## src/rtl/ps2_pkg.sv

```systemverilog
// Shared PS/2 definitions: host-transmitter state encodings, frame geometry and command codes.
// Used by the host transmitter, the line synchroniser and the keyboard receiver.
`timescale 1ns/1ps
package ps2_pkg;

    typedef enum logic [2:0] {
        PS2TX_IDLE      = 3'd0,
        PS2TX_INHIBIT   = 3'd1,
        PS2TX_REQ       = 3'd2,
        PS2TX_SEND      = 3'd3,
        PS2TX_ACK       = 3'd4,
        PS2TX_WAIT_IDLE = 3'd5,
        PS2TX_FAIL      = 3'd6
    } ps2tx_state_t;

    // Debug view of the transmitter for checkers and waveforms.
    typedef struct packed {
        ps2tx_state_t state;
        logic [3:0]   edge_cnt;
        logic         clk_fall;
        logic         data_fall;
    } ps2tx_dbg_t;

    // start + 8 data + parity + stop
    localparam int PS2_FRAME_LEN = 11;
    // Falling edge on which the device drives its ACK bit.
    localparam int PS2_ACK_EDGE  = 11;
    // Falling edge that presents the stop bit.
    localparam int PS2_STOP_EDGE = PS2_ACK_EDGE - 1;

    localparam logic [7:0] PS2_CMD_SET_LED = 8'hED;
    localparam logic [7:0] PS2_CMD_RESET   = 8'hFF;
    localparam logic [7:0] PS2_CMD_ENABLE  = 8'hF4;

    // Bits shifted out after the start bit, LSB first: data, odd parity, stop.
    function automatic logic [9:0] ps2_tx_frame(input logic [7:0] b);
        return {1'b1, ~^b, b};
    endfunction

endpackage

```

## src/rtl/ps2_line_sync.sv

```systemverilog
// Synchroniser and falling-edge detector for the raw PS2_CLK / PS2_DATA lines.
// Edge flags assert one cycle after the synchronised level changes; SYNC_STAGES must be >= 2.
`timescale 1ns/1ps
module ps2_line_sync #(
    parameter int SYNC_STAGES = 2
) (
    input  logic clk,
    input  logic rst_n,
    input  logic ps2_clk,
    input  logic ps2_data,
    output logic clk_sync,
    output logic data_sync,
    output logic clk_fall,
    output logic data_fall
);

    logic [SYNC_STAGES-1:0] clk_ff;
    logic [SYNC_STAGES-1:0] data_ff;
    logic                   clk_prev;
    logic                   data_prev;

    // Idle PS/2 lines are pulled high, so the chain resets to 1 to avoid a spurious edge.
    always_ff @(posedge clk or negedge rst_n) begin
        if (!rst_n) begin
            clk_ff    <= '1;
            data_ff   <= '1;
            clk_prev  <= 1'b1;
            data_prev <= 1'b1;
            clk_fall  <= 1'b0;
            data_fall <= 1'b0;
        end else begin
            clk_ff    <= {clk_ff[SYNC_STAGES-2:0], ps2_clk};
            data_ff   <= {data_ff[SYNC_STAGES-2:0], ps2_data};
            clk_prev  <= clk_ff[SYNC_STAGES-1];
            data_prev <= data_ff[SYNC_STAGES-1];
            clk_fall  <= clk_prev & ~clk_ff[SYNC_STAGES-1];
            data_fall <= data_prev & ~data_ff[SYNC_STAGES-1];
        end
    end

    assign clk_sync  = clk_ff[SYNC_STAGES-1];
    assign data_sync = data_ff[SYNC_STAGES-1];

endmodule

```

## src/rtl/ps2_host_tx.sv

```systemverilog
// PS/2 host-to-device transmitter: inhibit, request-to-send, shift 10 bits on device clock, check ACK.
// Optional PS2_TX_RETRY_EN: the first failure silently retries the same byte once.
`timescale 1ns/1ps
module ps2_host_tx
    import ps2_pkg::*;
#(
    parameter int INHIBIT_CYCLES = 6000,
    parameter int TIMEOUT_CYCLES = 750000,
    parameter int SYNC_STAGES    = 2
) (
    input  logic       clk,
    input  logic       rst_n,
    input  logic [7:0] tx_data,
    input  logic       send,
    output logic       ready,
    output logic       tx_active,
    output logic       done,
    output logic       error,
    input  logic       ps2_clk,
    input  logic       ps2_data,
    output logic       ps2_clk_low,
    output logic       ps2_data_low,
    output ps2tx_dbg_t dbg
);

    logic clk_sync;
    logic data_sync;
    logic clk_fall;
    logic data_fall;

    ps2_line_sync #(.SYNC_STAGES(SYNC_STAGES)) u_sync (
        .clk       (clk),
        .rst_n     (rst_n),
        .ps2_clk   (ps2_clk),
        .ps2_data  (ps2_data),
        .clk_sync  (clk_sync),
        .data_sync (data_sync),
        .clk_fall  (clk_fall),
        .data_fall (data_fall)
    );

    ps2tx_state_t state_q, state_n;
    logic [31:0]  cnt_q, cnt_n;
    logic [3:0]   edge_q, edge_n;
    logic [9:0]   shreg_q, shreg_n;
    logic         drive_q, drive_n;
    logic         watchdog_hit;
`ifdef PS2_TX_RETRY_EN
    logic [7:0]   byte_q, byte_n;
    logic         retry_q, retry_n;
`endif

    always_ff @(posedge clk or negedge rst_n) begin
        if (!rst_n) begin
            state_q <= PS2TX_IDLE;
            cnt_q   <= '0;
            edge_q  <= '0;
            shreg_q <= '1;
            drive_q <= 1'b0;
`ifdef PS2_TX_RETRY_EN
            byte_q  <= '0;
            retry_q <= 1'b0;
`endif
        end else begin
            state_q <= state_n;
            cnt_q   <= cnt_n;
            edge_q  <= edge_n;
            shreg_q <= shreg_n;
            drive_q <= drive_n;
`ifdef PS2_TX_RETRY_EN
            byte_q  <= byte_n;
            retry_q <= retry_n;
`endif
        end
    end

    assign watchdog_hit = (cnt_q == 32'(TIMEOUT_CYCLES - 1));

    always_comb begin
        state_n = state_q;
        cnt_n   = cnt_q + 32'd1;
        edge_n  = edge_q;
        shreg_n = shreg_q;
        drive_n = drive_q;
        done    = 1'b0;
        error   = 1'b0;
`ifdef PS2_TX_RETRY_EN
        byte_n  = byte_q;
        retry_n = retry_q;
`endif
        case (state_q)
            PS2TX_IDLE: begin
                cnt_n   = '0;
                drive_n = 1'b0;
`ifdef PS2_TX_RETRY_EN
                retry_n = 1'b0;
                if (send) byte_n = tx_data;
`endif
                if (send) begin
                    shreg_n = ps2_tx_frame(tx_data);
                    edge_n  = '0;
                    state_n = PS2TX_INHIBIT;
                end
            end
            PS2TX_INHIBIT: begin
                if (cnt_q == 32'(INHIBIT_CYCLES - 1)) begin
                    drive_n = 1'b1;            // start bit goes out with the request
                    state_n = PS2TX_REQ;
                end
            end
            PS2TX_REQ, PS2TX_SEND: begin
                if (clk_fall) begin
                    cnt_n   = '0;
                    drive_n = ~shreg_q[0];
                    shreg_n = {1'b1, shreg_q[9:1]};
                    edge_n  = edge_q + 4'd1;
                    state_n = (edge_q == 4'(PS2_STOP_EDGE - 1)) ? PS2TX_ACK : PS2TX_SEND;
                end else if (watchdog_hit) begin
                    state_n = PS2TX_FAIL;
                end
            end
            PS2TX_ACK: begin
                if (clk_fall) begin
                    cnt_n   = '0;
                    edge_n  = edge_q + 4'd1;
                    state_n = data_sync ? PS2TX_FAIL : PS2TX_WAIT_IDLE;
                end else if (watchdog_hit) begin
                    state_n = PS2TX_FAIL;
                end
            end
            PS2TX_WAIT_IDLE: begin
                if (clk_sync && data_sync) begin
                    done    = 1'b1;
                    state_n = PS2TX_IDLE;
                end else if (clk_fall) begin
                    cnt_n = '0;
                end else if (watchdog_hit) begin
                    state_n = PS2TX_FAIL;
                end
            end
            PS2TX_FAIL: begin
                drive_n = 1'b0;
`ifdef PS2_TX_RETRY_EN
                if (!retry_q) begin
                    retry_n = 1'b1;
                    shreg_n = ps2_tx_frame(byte_q);
                    edge_n  = '0;
                    state_n = PS2TX_INHIBIT;
                end else begin
                    error   = 1'b1;
                    state_n = PS2TX_IDLE;
                end
`else
                error   = 1'b1;
                state_n = PS2TX_IDLE;
`endif
            end
            default: begin
                state_n = PS2TX_IDLE;
            end
        endcase
        // The watchdog and inhibit timer restart on every state entry.
        if (state_n != state_q) cnt_n = '0;
    end

    assign ready        = (state_q == PS2TX_IDLE);
    assign tx_active    = ~ready;
    assign ps2_clk_low  = (state_q == PS2TX_INHIBIT);
    // Data is only ever driven while the host owns the frame bits.
    assign ps2_data_low = drive_q & ((state_q == PS2TX_REQ) || (state_q == PS2TX_SEND));

    assign dbg.state     = state_q;
    assign dbg.edge_cnt  = edge_q;
    assign dbg.clk_fall  = clk_fall;
    assign dbg.data_fall = data_fall;

endmodule

```

## config.mk

```make
export PLATFORM = asap7
export DESIGN_NAME = ps2_host_tx
export DESIGN_NICKNAME = d
export VERILOG_FILES = /design/src/rtl/ps2_pkg.sv /design/src/rtl/ps2_line_sync.sv /design/src/rtl/ps2_host_tx.sv
export SDC_FILE = /design/constraint.sdc
export NUM_CORES = 1
export LEC_CHECK = 0
export BUFFER_PORTS_ARGS = -buffer_cell BUFx2_ASAP7_75t_R
export CORE_MARGIN = 2.5
export CORE_UTILIZATION = 55
export CORNER = BC
export DETAILED_ROUTE_END_ITERATION = 16
export GPL_TIMING_DRIVEN = 0
export HOLD_SLACK_MARGIN = 5.0
export PLACE_DENSITY = 0.76
export SLEW_MARGIN = 30
export SYNTH_ARGS = -nofsm -noshare
export SYNTH_HDL_FRONTEND = slang
export SYNTH_SLANG_ARGS = --single-unit
```

## constraint.sdc

```tcl
# times in ps, capacitances in fF
create_clock -name clk -period 360 [get_ports clk]
set_clock_uncertainty 10 [all_clocks]
set_input_delay 54 -clock clk [delete_from_list [all_inputs] [get_ports clk]]
set_output_delay 54 -clock clk [all_outputs]
set_load 1 [all_outputs]
```

==> results of run 1 <==
[how the worst max path moves through the flow]
stage,from,endpoint,slack (ps),depth (start not counted)
after floorplan,cnt_q[0]$_DFF_PN0_,cnt_q[21]$_DFF_PN0_,91,7
after global placement,cnt_q[0]$_DFF_PN0_,cnt_q[21]$_DFF_PN0_,79,7
after detailed placement,cnt_q[0]$_DFF_PN0_,cnt_q[21]$_DFF_PN0_,78,7
after CTS,cnt_q[0]$_DFF_PN0_,cnt_q[21]$_DFF_PN0_,72,7
after global routing,cnt_q[0]$_DFF_PN0_,cnt_q[21]$_DFF_PN0_,63,7
final,cnt_q[0]$_DFF_PN0_,cnt_q[21]$_DFF_PN0_,70,7
[registers in the layout, summed over array words and instances, names as in the netlist]
signal            flops
cnt_q                32
shreg_q               9
edge_q                4
state_q               3
u_sync.clk_ff         2
u_sync.data_ff        2
drive_q               1
u_sync.clk_fall       1
u_sync.clk_prev       1
u_sync.data_fall      1
u_sync.data_prev      1
[worst max-delay path, cell delays in order (launching register included)]
cell and delay [ps]:
DFFASRHQNx1 59, OR5x1 49, OR3x1 36, OR2x2 20
BUFx2 21, OR4x1 36, XOR2x2 28, AND2x2 14
[metal layers]
metal  track usage  part of all wire  vias up
M7               0                 0        -
M1               -                 -     1196
M3          0.0981              0.50      192
M5          0.0204             0.038        0
M6               0                 0        0
M2           0.121              0.37     1762
M4          0.0156             0.093       31
[logic make-up (layout without fill, tap and decap cells)]
kind of cell              Yosys count  after routing  synth area share
and+or+nand+nor                   126            126             0.263
AOI/OAI and AO/OA                  59             59             0.151
DFF                                57             57             0.480
buffers and inverters              41             86            0.0518
xor gates and xnor gates           15             15            0.0534
other                               1             57          0.000972
[cell usage after synthesis (2+ instances only)]
cell          n  area, sq um
DFFASRHQNx1  57         21.6
INVx1        26         1.14
NAND2x1      24         2.10
OR3x1        19         1.66
AND3x1       18         1.57
OAI21x1      14         1.63
AND4x1       13         1.33
AOI21x1      13         1.52
OR4x1        13         1.33
BUFx2        12        0.875
OA211x2      12         1.40
AND2x2       10        0.875
OR2x2         9        0.787
XOR2x2        9         1.44
AO21x1        8        0.700
NOR2x1        8        0.700
OR5x1         6        0.700
XNOR2x2       6        0.962
AND5x1        4        0.467
OA21x2        4        0.408
AO32x1        2        0.233
BUFx3         2        0.175
NAND3x1       2        0.321
[area by class of cell]
cell class | count | area, sq um | area share
buffer | 15 | 1.20 | 0.0226
sequential | 57 | 21.6 | 0.409
tie | 57 | 2.49 | 0.0472
inverter | 26 | 1.14 | 0.0215
clock inverter | 2 | 0.146 | 0.00276
multi-input combinational | 200 | 21.0 | 0.398
timing repair buffer | 29 | 2.11 | 0.0400
tap | 64 | 1.87 | 0.0353
clock buffer | 14 | 1.22 | 0.0232
[stage by stage]
step           instances  instance area, sq um  utilization  hold WS, ps
2_1_floorplan        355                  47.5            -         18.2
3_3_place_gp         446                  51.3        0.662         21.0
3_5_place_dp         446                  51.3        0.662         21.1
4_1_cts              464                  52.8        0.682         6.98
5_1_grt              464                  52.8        0.682         5.49
6_report             464                  52.8        0.682         8.39
[power by group through the flow]
stage | logic, W | clock network [W] | registers [W]
2_1_floorplan | 0.0000913 | 0 | 0.000253
3_3_place_gp | 0.000108 | 0 | 0.000257
3_5_place_dp | 0.000109 | 0 | 0.000259
4_1_cts | 0.000110 | 0.000158 | 0.000253
5_1_grt | 0.000115 | 0.000166 | 0.000256
6_report | 0.000109 | 0.000157 | 0.000253
[repair_timing]
item                                   CTS  global route
hold buffers                             2             0
setup buffers                            0             0
endpoints found under the hold margin    2             0
resized for setup                        0             0
==> impl_metrics.csv, run 1 <==
group,metric,value,unit
yosys,ys_async_sr_fraction,1.00,
routing,dr_total_vias,3181,
worst_setup_path,r2r_cells,7,
sta,slew_viol_final,0,
layout,drive_gt1_frac,0.278,
hold_path,min_from,"ps2_clk",
global_routing,grt.overflow.total,0,
global_routing,grt_pass1_wl,1350,um
sta,min_period,290,ps
flow_run,maxCapViolCount,0,
place,dp_hpwl,606,um
layout,final_cell_mix,"DFFASRHQNx1, TIEHIx1, BUFx2",
clock_network,max-clock-path-buffers,2,
clock_network,worstSkewPairLatency,45,ps
die,core,77.4,sq um
routing,wl_m3,411,um
power_and_ir_drop,p_sw_frac,0.328,
yosys,synth_flop_cell,"DFFASRHQNx1",
power_and_ir_drop,intPower,0.000349,W
worst_setup_path,critPathMaxFanout,7,
sta,rsz0062_at_grt,"no",
clock_network,clockRootBuffer,"BUFx2",
layout,fin_nets,408,
sta,setup_tns,0,ps
worst_setup_path,crit_arrival,310,ps
layout,area_delta_synth_final,17.3,%
clock_network,tritoncts,"done",
die,die_y,14.0,um
sta,fin_crit_sh,0.804,
place,dp_slack,77.5,ps
layout,antenna-diode-count,0,
worst_setup_path,timing.rr.start,"cnt_q[0]$_DFF_PN0_",
hold_path,hold_path_end,"u_sync.clk_ff[0]$_DFF_PN1_",
die,rows,32,
yosys,ys_warn_count,1,
power_and_ir_drop,ir_drop,2660,uV
worst_setup_path,setup.worst_path.end_class,"flop",
place,port_buffers,27,
yosys,synthCells,299,
power_and_ir_drop,p_clk_frac,0.302,
routing,dr_wl_m4,77,um
worst_setup_path,r2r_end,"cnt_q[21]$_DFF_PN0_",
routing,first_pass_iters,2,
layout,nFillCells,428,
global_routing,grt_pass1_vias,2783,
worst_setup_path,rrSetupSlack,70,ps
routing,wl,825,um
power_and_ir_drop,power_frac_comb,0.211,
routing,initialDrtViolationCount,136,
place,place.gp.congestion,0.571,
hold_path,hold_depth,2,
clock_network,clk_pin_slew,21,ps
clock_network,clock-sinks,57,
sta,slew_headroom,0.344,
sta,fmax,3.45,GHz
worst_setup_path,critPathRequiredTime,380,ps
routing,wl_per_cell,1.78,um
die,start_util,0.581,
clock_network,htreeDepth,3,
clock_network,cts_buffers,9,
global_routing,grt_max_degree,58,
yosys,synth.distinct_cells,31,
power_and_ir_drop,p_seq_frac,0.487,
sta,setup_viol_count_final,0,
routing,m2Wirelength,304,um
yosys,ys_ff_latch,57,
yosys,ys_seq_area_frac,0.480,
hold_path,hold_class,"primary input to flop",
yosys,syn_area,45.0,sq um
routing,ant_nets,0,
worst_setup_path,crit_type,"flop to flop",
power_and_ir_drop,net-switching-power,0.000170,W
sta,finalHoldViolCount,0,
worst_setup_path,start_kind,"flop",
power_and_ir_drop,p_leak,26.3,nW
power_and_ir_drop,finalPower,0.000519,W
yosys,avgSynthCellArea,0.151,sq um
sta,tightest_slew,210,ps
routing,drc,0,
global_routing,grtUsageTotal,0.0522,
die,die-area,197,sq um
sta,fin_ws,70.5,ps
die,die_w,14.0,um
die,ios,28,
routing,viasPerCell,6.86,
status,status,"complete, no violations",
power_and_ir_drop,power_density,9830,mW/mm^2
Power figures use the tool's default switching activity.
==> run 2: changes to the inputs <==
- ABC_AREA: not set -> 1
- PLACE_DENSITY: 0.76 -> 0.75
- clock period: 360 -> 300 ps (I/O delays scaled with it)
==> run 2 against run 1 <==
  * Synthesized cell count is 64% higher
  * Total power shrank 6.1%
  * Die area rose by 33%
  * Worst setup slack got worse by 48 ps
  * Clock-buffer cell count unchanged
  * Non-clock buffer count is 18 higher
  * Synthesized area increased by 54%
  * First-iteration DRC count is 15% lower
  * Combinational power shrank 65%
  * Sequential share of layout area fell by 13 points
  * Sequential power down 25%
  * Routed wire length grew 51%
  * Critical endpoint is now ps2_data_low
  * Largest power group is now clock
==> impl_metrics.csv, run 2 <==
group,metric,value,unit
hold_path,min_from,"ps2_data",
worst_setup_path,r2r_cells,11,
worst_setup_path,path_buf_inv,5,
hold_path,hold_depth,3,
layout,fin_nets,602,
worst_setup_path,crit_start,"state_q[2]$_DFF_PN0_",
sta,tightest_slew,208,ps
clock_network,clk_pin_slew,15,ps
worst_setup_path,critPathRequiredTime,245,ps
place,port_buffers,27,
die,ios,28,
place,dpl.cell_count,652,
power_and_ir_drop,ir_drop,3320,uV
worst_setup_path,slowest_stage,"DFFASRHQNx1",
layout,layout.cells.non_filler,673,
yosys,ys_ff_latch,57,
global_routing,grt_max_degree,58,
yosys,ys_seq_area_frac,0.312,
die,core,120,sq um
yosys,synth_commonest_cells,"NAND2x1, NOR2x1, DFFASRHQNx1",
routing,dr_total_vias,4419,
hold_path,hold_path_end,"u_sync.data_ff[0]$_DFF_PN1_",
die,die_y,16.2,um
clock_network,max-clock-path-buffers,2,
power_and_ir_drop,p_leak,47.2,nW
sta,finalHoldViolCount,0,
layout,drive_gt1_frac,0.309,
worst_setup_path,start_kind,"flop",
die,start_util,0.576,
sta,rsz0062_at_grt,"no",
yosys,ys_async_sr_fraction,1.00,
global_routing,grtUsageTotal,0.0602,
clock_network,worstSkewPairLatency,46,ps
sta,fmax,3.60,GHz
die,die-area,263,sq um
sta,fin_crit_sh,0.926,
worst_setup_path,setup.worst_path.end_class,"primary output",
worst_setup_path,max_stage_delay,43,ps
die,rows,40,
yosys,yosysMostFrequentCell,"NAND2x1",
worst_setup_path,cpMostUsedCell,"BUFx2",
yosys,synth_top_area_frac,0.312,
yosys,ys_top_cells_by_area,"DFFASRHQNx1, NOR3x2, NAND2x1",
routing,first_pass_iters,4,
clock_network,clock-sinks,57,
sta,hold_ws,9.87,ps
global_routing,grt_pass1_vias,4190,
routing,ant_nets,0,
yosys,synth_area_leader_cell,"DFFASRHQNx1",
sta,min_period,278,ps
layout,reg_top3,"cnt_q (32), shreg_q (9), edge_q (4)",
sta,setup_tns,0,ps
clock_network,htreeDepth,3,
worst_setup_path,crit_type,"flop to primary output",
routing,initialDrtViolationCount,116,
worst_setup_path,critPathMaxFanout,10,
worst_setup_path,crit_arrival,223,ps
routing,wl,1240,um
layout,layout_commonest_cell,"NAND2x1",
global_routing,grt.overflow.total,0,
layout,regMostFlops,"cnt_q",
clock_network,cts_buffers,9,
die,die_w,16.2,um
yosys,avgSynthCellArea,0.141,sq um
power_and_ir_drop,power_density,6230,mW/mm^2
clock_network,clockRootBuffer,"BUFx4",
sta,slew_headroom,0.349,
clock_network,ctsResizeCount,0,
yosys,synth_flop_cell,"DFFASRHQNx1",
worst_setup_path,crit_chain,"BUFx6f > INVx5 > NOR2x2 > INVx1 > BUFx2 > NOR2x1 > BUFx2",
sta,slew_viol_final,0,
routing,viasPerCell,6.57,
status,status,"complete, no violations",
flow_run,maxCapViolCount,0,
place,place.gp.congestion,0.575,
layout,antenna-diode-count,0,
yosys,synth.distinct_cells,38,
routing,drc,0,
layout,fin_util,0.652,
worst_setup_path,rrSetupSlack,24,ps
worst_setup_path,timing.rr.start,"cnt_q[0]$_DFF_PN0_",
layout,final_cell_mix,"NAND2x1, NOR2x1, DFFASRHQNx1, TIEHIx1, INVx1",
yosys,synthCells,489,
hold_path,hold_class,"primary input to flop",
layout,area_delta_synth_final,13.2,%
place,dp_hpwl,977,um
global_routing,grt_pass1_wl,2070,um
yosys,ys_warn_count,1,
worst_setup_path,cpLargestDelayFamily,"buffers and inverters",
yosys,syn_area,69.2,sq um
sta,setup_viol_count_final,0,
layout,largest_register_ffs,32,
clock_network,tritoncts,"done",
worst_setup_path,r2r_end,"cnt_q[8]$_DFF_PN0_",
routing,wl_per_cell,1.85,um
-- run 2: changes by cell type in the layout (fill, tap and decap cells not counted), sizes merged, moves of 7 or more --
| cell | before | now |
|---|---|---|
| NOR2 | 8 | 75 |
| NAND2 | 24 | 83 |
| NOR3 | 0 | 34 |
| INV | 28 | 60 |
| BUF | 58 | 76 |
| OR3 | 19 | 4 |
| AND2 | 10 | 22 |
| NAND3 | 2 | 13 |
| AND4 | 13 | 6 |
| OR2 | 9 | 2 |
-- run 2: through the flow --
| stage | cell area (sq um) | power (W) | setup slack [ps] |
|---|---|---|---|
| after floorplan | 71.6 | 0.000220 | 56.8 |
| after global placement | 75.9 | 0.000232 | 36.1 |
| after detailed placement | 75.9 | 0.000233 | 31.8 |
| after CTS | 78.1 | 0.000490 | 4.98 |
| after global routing | 78.3 | 0.000504 | 12.7 |
| final | 78.3 | 0.000488 | 22.2 |
-- run 2: how the worst max path moves through the flow --
| stage | endpoint | cells after the start | slack [ps] |
|---|---|---|---|
| floorplan | cnt_q[10]$_DFF_PN0_ | 11 | 57 |
| global placement | cnt_q[10]$_DFF_PN0_ | 11 | 36 |
| detailed placement | cnt_q[8]$_DFF_PN0_ | 11 | 32 |
| CTS | ps2_data_low | 6 | 5 |
| global route | ps2_data_low | 7 | 13 |
| finish | ps2_data_low | 7 | 22 |
-- run 2: where the power goes --
group	leakage (nW)	internal (W)	switching [W]
logic	39.4	0.0000157	0.0000228
registers	6.21	0.000188	0.00000250
clock network	1.54	0.000151	0.000107
total	47.2	0.000356	0.000132
-- run 2: repair_timing --
action / CTS / global route
hold buffers: 4 / 0
setup endpoints to repair: 0 / 1
setup buffers: 0 / 2
hold endpoints to repair: 2 / 0
-- run 2: routing by layer --
metal / vias to the layer above / wire, um / global-route usage
M7: - / 0 / 0
M2: 2525 / 506 / 0.142
M1: 1681 / - / -
M6: 0 / 0 / 0
M3: 175 / 617 / 0.116
M5: 0 / 41 / 0.0211
M4: 38 / 78 / 0.0140
-- run 2: cells by family after synthesis --
kind of cell,Yosys count,synth area share
simple gates,262,0.455
xor+xnor,9,0.0209
flops,57,0.312
buf+inv,88,0.0955
other cells,1,0.000633
compound gates,72,0.115
-- run 2: layout make-up --
cell class / instances / area [sq um]
Inverter: 59 / 2.90
Sequential cell: 57 / 21.6
Clock buffer: 14 / 1.81
Multi-Input combinational cell: 343 / 40.9
Timing Repair Buffer: 33 / 2.49
Clock inverter: 1 / 0.0729
Tie cell: 57 / 2.49
Fill cell: 663 / 41.8
Buffer: 29 / 3.70
Tap cell: 80 / 2.33
-- run 2: worst reg2reg max path, stage by stage, from the launching register on --
cell and delay (ps):
DFFASRHQNx1 53, NOR2x2 19, NAND2x2 24, INVx4 13, NAND2x2 12, NOR2x2 9, NAND2x2 13, NOR2x1 10
OAI21x1 14, AOI21x1 34, BUFx12f 34, NOR3x2 16
